## config.mk

```make
export PLATFORM = ihp-sg13g2
export DESIGN_NAME = imem_boot_ctl
export DESIGN_NICKNAME = d
export VERILOG_FILES = /design/src/rtl/imem_boot_ctl.sv
export SDC_FILE = /design/constraint.sdc
export NUM_CORES = 1
export LEC_CHECK = 0
export BUFFER_PORTS_ARGS = -buffer_cell sg13g2_buf_2
export CAP_MARGIN = 20
export CORE_MARGIN = 22
export CORE_UTILIZATION = 35
export CTS_CLUSTER_DIAMETER = 150
export DETAILED_ROUTE_END_ITERATION = 7
export GPL_ROUTABILITY_DRIVEN = 0
export PLACE_DENSITY_LB_ADDON = 0.1
export SYNTH_ARGS = -nofsm -noshare
export SYNTH_HDL_FRONTEND = slang
export SYNTH_SLANG_ARGS = --single-unit
```

## constraint.sdc

```tcl
create_clock -name clk -period 2.05 [get_ports clk]
set_input_delay 0.205 -clock clk [delete_from_list [all_inputs] [get_ports clk]]
set_output_delay 0.205 -clock clk [all_outputs]
set_load 0.01 [all_outputs]
```

## src/rtl/imem_boot_ctl.sv

```systemverilog
// Boot controller: holds the core in reset, streams a program image into imem,
// then releases the core a fixed number of cycles after the final write.
module imem_boot_ctl #(
   parameter int unsigned NUM_WORDS = 256,
   parameter logic [31:0] BASE_ADDR = 32'h0000_0000,
   parameter int unsigned HOLD_CYC  = 2
) (
   input  logic        clk,
   input  logic        reset,
   input  logic        start_boot_i,
   input  logic [15:0] len_boot_i,
   input  logic        in_valid_boot_i,
   input  logic [31:0] in_data_boot_i,
   output logic        in_ready_boot_o,
   output logic        wr_en_imem_o,
   output logic [31:0] addr_imem_o,
   output logic [31:0] wr_instr_imem_o,
   output logic        core_reset_o,
   output logic        busy_o,
   output logic        done_o,
   output logic        err_o
);

   localparam int unsigned CNT_W  = $clog2(NUM_WORDS + 1);
   localparam int unsigned HOLD_W = (HOLD_CYC > 1) ? $clog2(HOLD_CYC) : 1;

   typedef enum logic [2:0] {S_IDLE, S_LOAD, S_HOLD, S_RUN, S_ERR} state_e;

   state_e              state_q, state_d;
   logic [CNT_W-1:0]    cnt_q, len_q;
   logic [HOLD_W-1:0]   hold_q;
   logic                ready_q, ready_d;
   logic                wr_en_q, wr_en_d;
   logic [31:0]         addr_q, addr_d;
   logic [31:0]         data_q, data_d;
   logic                core_rst_q, core_rst_d;
   logic                busy_q, busy_d;
   logic                done_q, done_d;
   logic                err_q, err_d;

   logic len_ok, xfer, last_xfer, hold_done, accept;

   assign len_ok    = (len_boot_i != 16'd0) && (32'(len_boot_i) <= NUM_WORDS);
   assign xfer      = in_valid_boot_i && ready_q;
   assign last_xfer = xfer && (cnt_q == len_q - CNT_W'(1));
   assign hold_done = (hold_q == HOLD_W'(HOLD_CYC - 1));
   assign accept    = (state_d == S_LOAD) && (state_q != S_LOAD);

   // State and registered outputs
   always_ff @(posedge clk) begin
      if (reset) begin
         state_q    <= S_IDLE;
         ready_q    <= 1'b0;
         wr_en_q    <= 1'b0;
         addr_q     <= BASE_ADDR;
         data_q     <= 32'd0;
         core_rst_q <= 1'b1;
         busy_q     <= 1'b0;
         done_q     <= 1'b0;
         err_q      <= 1'b0;
      end else begin
         state_q    <= state_d;
         ready_q    <= ready_d;
         wr_en_q    <= wr_en_d;
         addr_q     <= addr_d;
         data_q     <= data_d;
         core_rst_q <= core_rst_d;
         busy_q     <= busy_d;
         done_q     <= done_d;
         err_q      <= err_d;
      end
   end

   always_ff @(posedge clk) begin
      if (reset) begin
         cnt_q  <= '0;
         len_q  <= '0;
         hold_q <= '0;
      end else begin
         if (accept) begin
            cnt_q <= '0;
            len_q <= len_boot_i[CNT_W-1:0];
         end else if (xfer) begin
            cnt_q <= cnt_q + CNT_W'(1);
         end
         hold_q <= (state_q == S_HOLD) ? hold_q + HOLD_W'(1) : '0;
      end
   end

   // Start is only honoured outside LOAD/HOLD; invalid lengths land in ERR
   always_comb begin
      state_d = state_q;
      case (state_q)
         S_IDLE, S_RUN, S_ERR: if (start_boot_i) state_d = len_ok ? S_LOAD : S_ERR;
         S_LOAD:               if (last_xfer) state_d = S_HOLD;
         S_HOLD:               if (hold_done) state_d = S_RUN;
         default:              state_d = S_IDLE;
      endcase
   end

   always_comb begin
      ready_d    = (state_d == S_LOAD);
      core_rst_d = (state_d != S_RUN);
      busy_d     = (state_d == S_LOAD) || (state_d == S_HOLD);
      done_d     = (state_d == S_RUN);
      err_d      = (state_d == S_ERR);
      wr_en_d    = xfer;
      addr_d     = xfer ? BASE_ADDR + (32'(cnt_q) << 2) : addr_q;
      data_d     = xfer ? in_data_boot_i : data_q;
   end

   assign in_ready_boot_o = ready_q;
   assign wr_en_imem_o    = wr_en_q;
   assign addr_imem_o     = addr_q;
   assign wr_instr_imem_o = data_q;
   assign core_reset_o    = core_rst_q;
   assign busy_o          = busy_q;
   assign done_o          = done_q;
   assign err_o           = err_q;

endmodule

```

==> results of run 1 <==
==> through the flow <==
stage	hold WS, ns	utilization, %	cells	setup slack (ns)	power [mW]
2_1_floorplan	0.2929	-	462	0.8548	1.860
6_report	0.03589	46.76	571	0.6006	2.880
3_5_place_dp	0.2891	44.03	542	0.4364	1.892
3_3_place_gp	0.2857	44.03	542	0.4951	1.891
5_1_grt	0.004875	46.76	571	0.5183	2.982
4_1_cts	0.02353	46.76	571	0.5943	2.908
==> synth_stat cells <==
library cell | number | area [µm²]
nand2_1 | 98 | 711.2
dfrbpq_1 | 68 | 3331
a21oi_1 | 54 | 489.9
buf_1 | 38 | 275.8
nand2b_1 | 17 | 154.2
nor2_1 | 16 | 116.1
nor4_1 | 10 | 108.9
xnor2_1 | 9 | 130.6
or2_1 | 6 | 54.43
xor2_1 | 6 | 87.09
and2_1 | 5 | 45.36
inv_1 | 5 | 27.22
nand3_1 | 5 | 45.36
o21ai_1 | 5 | 45.36
nor2b_1 | 4 | 36.29
nor3_1 | 4 | 36.29
a21o_1 | 3 | 38.10
nand4_1 | 3 | 32.66
or3_1 | 3 | 38.10
buf_8 | 2 | 47.17
mux2_1 | 2 | 36.29
a21oi_2 | 1 | 14.52
a221oi_1 | 1 | 14.52
and4_1 | 1 | 14.52
nand2_2 | 1 | 10.89
nand3b_1 | 1 | 12.70
nor4_2 | 1 | 21.77
or2_2 | 1 | 10.89
or4_1 | 1 | 14.52
tiehi | 1 | 7.258
tielo | 1 | 7.258
==> logic make-up (layout without fill, tap and decap cells) <==
family	Yosys count	after routing	synth area share, %
xor+xnor	15	15	3.619
compound gates	64	64	10.01
buf+inv	45	154	5.820
other cells	2	91	0.2413
mux	2	2	0.6031
flops	68	68	55.37
simple gates	177	177	24.34
==> flip-flops by register name (all words and copies together), names as in the netlist <==
signal and cells:
addr_imem_o 9, busy_o 1, cnt_q 9, core_reset_o 1, done_o 1, hold_done 1
in_ready_boot_o 1, len_q 9, state_q 3, wr_en_imem_o 1, wr_instr_imem_o 32
==> worst max-delay path by stage <==
stage | end | slack (ns) | cells after the start
floorplan | len_q[7] | 0.85 | 7
global placement | len_q[4] | 0.50 | 9
detailed placement | len_q[6] | 0.44 | 9
CTS | state_q[0] | 0.59 | 6
global route | in_ready_boot_o | 0.52 | 6
finish | in_ready_boot_o | 0.60 | 6
==> report_power, final <==
group	switching, mW	total, mW	internal [mW]
registers	0.00100	1.79	1.79
clock network	0.398	1.00	0.605
logic	0.0499	0.0824	0.0325
total	0.449	2.88	2.43
==> per-layer routing <==
layer   part of all wire (%)  up-vias  routed length (µm)  GRT usage [%]
Metal3                    47        6                5843          9.334
Metal1                     -     1554                   -              -
Metal4                 0.056        0                   7              0
Metal2                    53     1162                6677          14.00
Metal5                     0        -                   0              0
==> cell type report <==
class | instances | area (µm²) | share of cell area, %
Clock buffer | 17 | 391.9 | 4.995
Clock inverter | 12 | 65.32 | 0.8326
Inverter | 5 | 27.22 | 0.3469
Multi-Input combinational cell | 258 | 2321 | 29.58
Sequential cell | 68 | 3331 | 42.46
Tie cell | 91 | 660.4 | 8.418
Timing Repair Buffer | 120 | 1049 | 13.37
==> worst min-delay path, cell delays in order <==
cell and delay, ns:
buf_2 0.06, nand2_1 0.03, a21oi_1 0.04
==> metrics, run 1 <==
Residual DRC=0; VDD IR max=10.16 mV; R2R setup slack=between 0.6 and 0.7 ns; crit path kind=register to register; number of tapcells=0; CP max FO=5; Die Span X=about 180 µm; cell area after layout=7845 µm²; Inserted Diodes=0; Slew @ Worst Pin=0.3584 ns; period utilisation layout=70.70%; Hold Path Class=input pin to register; core area=16780 µm²; Max clock buf depth=2; highest cell delay on the worst timing path=roughly 0.32 ns; clk sinks=68; setup_tns=0 ns; Mapped Avg Cell Area=16.13 µm²; Nets=613; CP arrival=1.65 ns; Layout area overhead=30.40%; CP Buf/Inv Count=0; endpoints failing setup=0; Mapped Area=6017 µm²; hold path start=in_data_boot_i[3]; IO Count=122; post-layout min period=1.449 ns; Rows=34; final slew viol count=0; Slew Limit Headroom=85.71%; Final Hold Viols=0; worst setup path start=len_q[0]; Iteration-0 DRC Markers=83; Leakage=between 500 and 600 nW; pwr/cell area=367.1 nW/µm²; Routed Antenna Nets=0; vias per cell=4.767; Worst setup SP type=register; vias=2722; largest net degree at the start of global routing=17; fillcell total=approximately 1000; first-pass GRT wire length=19310 µm; library cells used by synthesis=31; most frequent cells in the layout=98 x nand2_1, 98 x buf_2, 68 x dfrbpq_1, 68 x tiehi, 54 x a21oi_1; CTS-repair resized insts=0; initial core utilization=35.86%; Max Fclk=689.9 MHz; Endpoint, Worst Hold=wr_instr_imem_o[3]; Synth Register Bits=68; reg2reg end=in_ready_boot_o; Critical Path End Type=register; Reg-to-Reg Start=len_q[0]; sequential cell area fraction in the yosys report=a little under three fifths; DP Wirelength=around 10000 µm; 1st-pass router iterations=4; Post-CTS Setup Inserts=0; H-tree depth=4; max-fanout violation count=1; status=finished, violations left; Routed WL per cell=21.94 µm; CTS tree=done; final WL=12530 µm; Die ar.=a little over 30000 µm²; worst-skew pair later-pin latency=roughly 0.33 ns; Top delay family on crit path=simple AND/OR/NAND/NOR gates; CTS root buf=buf_4; Syn Inst Count=373; max_cap viols=0; grt total ovfl=0; worst path cell trace=nor3_1, and2_1, mux2_1, nor4_1, o21ai_1, o21ai_1; Port Buffer Count=98; # hold bufs at CTS=0; hold depth=3; Worst EP required=around 2.3 ns; Die H=175.1 µm; RSZ-0062 raised after global routing=no; clock slew at reported path FFs=about 0.030 ns; failing checks=fanout limit; Overall Global Routing Usage=5.702%; R2R cell count=6; Clock Skews=0.002743 ns; share of cells above drive strength 1=20.84%; vias in the first global route=2875; Post-DP Area=around 7400 µm²; synth warn=1; CTS buffer count=17; slowest stage cell, crit path=nor4_1; Top cell by count, worst path=o21ai_1; initial antenna violation count=0
Power figures use the tool's default switching activity.
==> run 2, diff against run 1 <==
Clock period 2.05 ns to 1.2 ns, I/O delays scaled along.
==> run 2 against run 1 <==
Effect of this change:
- the flow still finishes with violations (fanout limit)
- sequential share of layout area fell by 5.1 points
- setup slack worse by 0.57 ns
- hold slack worse by 0.0066 ns
- clock-buffer cell count stayed put
- highest routed layer unchanged
==> metrics, run 2 (same netlist as run 1, synthesis figures left out) <==
Nets=690 (+13%); Critical Path End Type=register; Final Hold Viols=0 (unchanged); Slew @ Worst Pin=0.2500 ns (-0.1084 ns); grt total ovfl=0 (unchanged); Die H=175.1 µm (unchanged); status=finished, violations left; Post-DP Area=7704 µm² (+4.3%); post-layout util=53.16% (+6.4 points); global routing's busiest layer=Metal2; area of the multi-input gates=2388 µm² (+2.9%); clock slew at reported path FFs=0.03 ns (about the same); final WL=13950 µm (+11%); Worst Hold Slack=0.02926 ns (-0.006634 ns); largest net degree at the start of global routing=17 (unchanged); max_cap viols=0 (unchanged); max-fanout violation count=1 (unchanged); Metal3 Usage GRT=10.00% (+0.67 points); share of cells above drive strength 1=21.60% (+0.76 points); Metal4 Usage GRT=0% (unchanged); max reg flops=32 (unchanged); fillcell total=989 (-5.4%); failing checks=fanout limit; clk sinks=68 (unchanged); Max clock buf depth=2 (unchanged); initial core utilization=35.86% (unchanged); worst setup margin=0.02633 ns (-0.5742 ns); post-layout min period=1.174 ns (-0.2758 ns); initial antenna violation count=0 (unchanged); pwr/cell area=561.1 nW/µm² (+53%); vias per cell=4.719 (-1.0%); Worst setup SP type=register; placed cell count=579 (+6.8%); Max Fclk=852.0 MHz (+23%); Iteration-0 DRC Markers=102 (+23%); leading cell type in the layout, fill and taps excluded=buf_2; most frequent cells in the layout=103 x buf_2, 96 x nand2_1, 68 x tiehi; Metal2 GRT Util=15.88% (+1.9 points); Finished Layout Cells=648 (+13%); Port Buffer Count=98 (unchanged); Slew Limit Headroom=90.03% (+4.3 points); pre-CTS setup slack=-0.05036 ns (-0.4867 ns); IO Count=122 (unchanged); Hold Path Class=input pin to register; Rows=34 (unchanged); CTS root buf=buf_4; Inserted Diodes=0 (unchanged); Layout area overhead=48.25%; 1st-pass router iterations=4 (unchanged); Die ar.=30660 µm² (unchanged); H-tree depth=4 (unchanged); RSZ-0062 raised after global routing=yes; period utilisation layout=97.81% (+27 points); Worst EP required=1.41 ns (-0.84 ns); Clock Skews=0.005416 ns (+0.002673 ns); vias in the first global route=3261 (+13%); Residual DRC=0 (unchanged); cell area after layout=8920 µm² (+14%); VDD IR max=7.357 mV (-28%); worst-skew pair later-pin latency=0.33 ns (about the same); final slew viol count=0 (unchanged); number of tapcells=0 (unchanged); Routed Antenna Nets=0 (unchanged); CP arrival=1.39 ns (-0.26 ns); CTS buffer count=17 (unchanged); crit path kind=register to register; Overall Global Routing Usage=6.300% (+0.60 points); CP max FO=3 (-2); Die Span X=175.1 µm (unchanged); first-pass GRT wire length=21610 µm (+12%); Reg area=3335 µm² (+0.11%); endpoints failing setup=0 (unchanged); vias=3058 (+12%); Leakage=539.0 nW (-7.8%); DP Wirelength=10760 µm (+7.8%); core area=16780 µm² (unchanged); CTS tree=done; Routed WL per cell=21.53 µm (-1.9%)
## run 2: layer usage
| metal | up-vias | wire (µm) |
|---|---|---|
| Metal3 | 24 | 6146 |
| Metal4 | 0 | 116 |
| Metal1 | 1719 | - |
| Metal5 | - | 0 |
| Metal2 | 1315 | 7689 |
## run 2: where the power goes
part / total [mW] / internal (mW) / switching [mW]
clock: 1.71 / 1.03 / 0.674
sequential: 3.06 / 3.06 / 0.00192
combinational: 0.231 / 0.130 / 0.101
total: 5.00 / 4.23 / 0.778
## run 2: per-stage QoR
step           setup TNS [ns]  power (mW)
3_3_place_gp         -0.07479       3.239
6_report                    0       5.005
3_5_place_dp          -0.6315       3.241
2_1_floorplan               0       3.177
4_1_cts                     0       5.039
5_1_grt               -0.2596       5.177
## run 2: cell type report
type,count,share of cell area [%]
clock inverter,12,0.7323
tie,91,7.404
timing repair buffer,197,23.01
multi-input combinational,258,26.77
clock buffer,17,4.394
sequential,68,37.39
inverter,5,0.3051
## run 2: worst paths after layout
path / cells after the start / startpoint / to / slack (ns)
setup / recovery: 7 / len_q[2] / in_ready_boot_o / 0.03
hold / removal: 4 / len_boot_i[5] / len_q[5] / 0.03
hold reg to reg: 2 / addr_imem_o[10] / addr_imem_o[10] / 0.29
setup reg to reg: 7 / len_q[2] / in_ready_boot_o / 0.03
## run 2: repair_timing
item / 4_1_cts / 5_1_grt
setup buffers: 0 / 2
hold buffers: 39 / 0
pin swaps: 2 / 6
resized for setup: 1 / 14
setup endpoints to repair: 3 / 24
endpoints found under the hold margin: 39 / 0
## run 2: worst max-delay path: stages, from the launching register on
cell and delay [ns]:
dfrbpq_2 0.20, buf_8 0.07, xor2_1 0.14, mux2_1 0.13
a21o_1 0.10, nand4_1 0.17, o21ai_1 0.17, o21ai_1 0.06
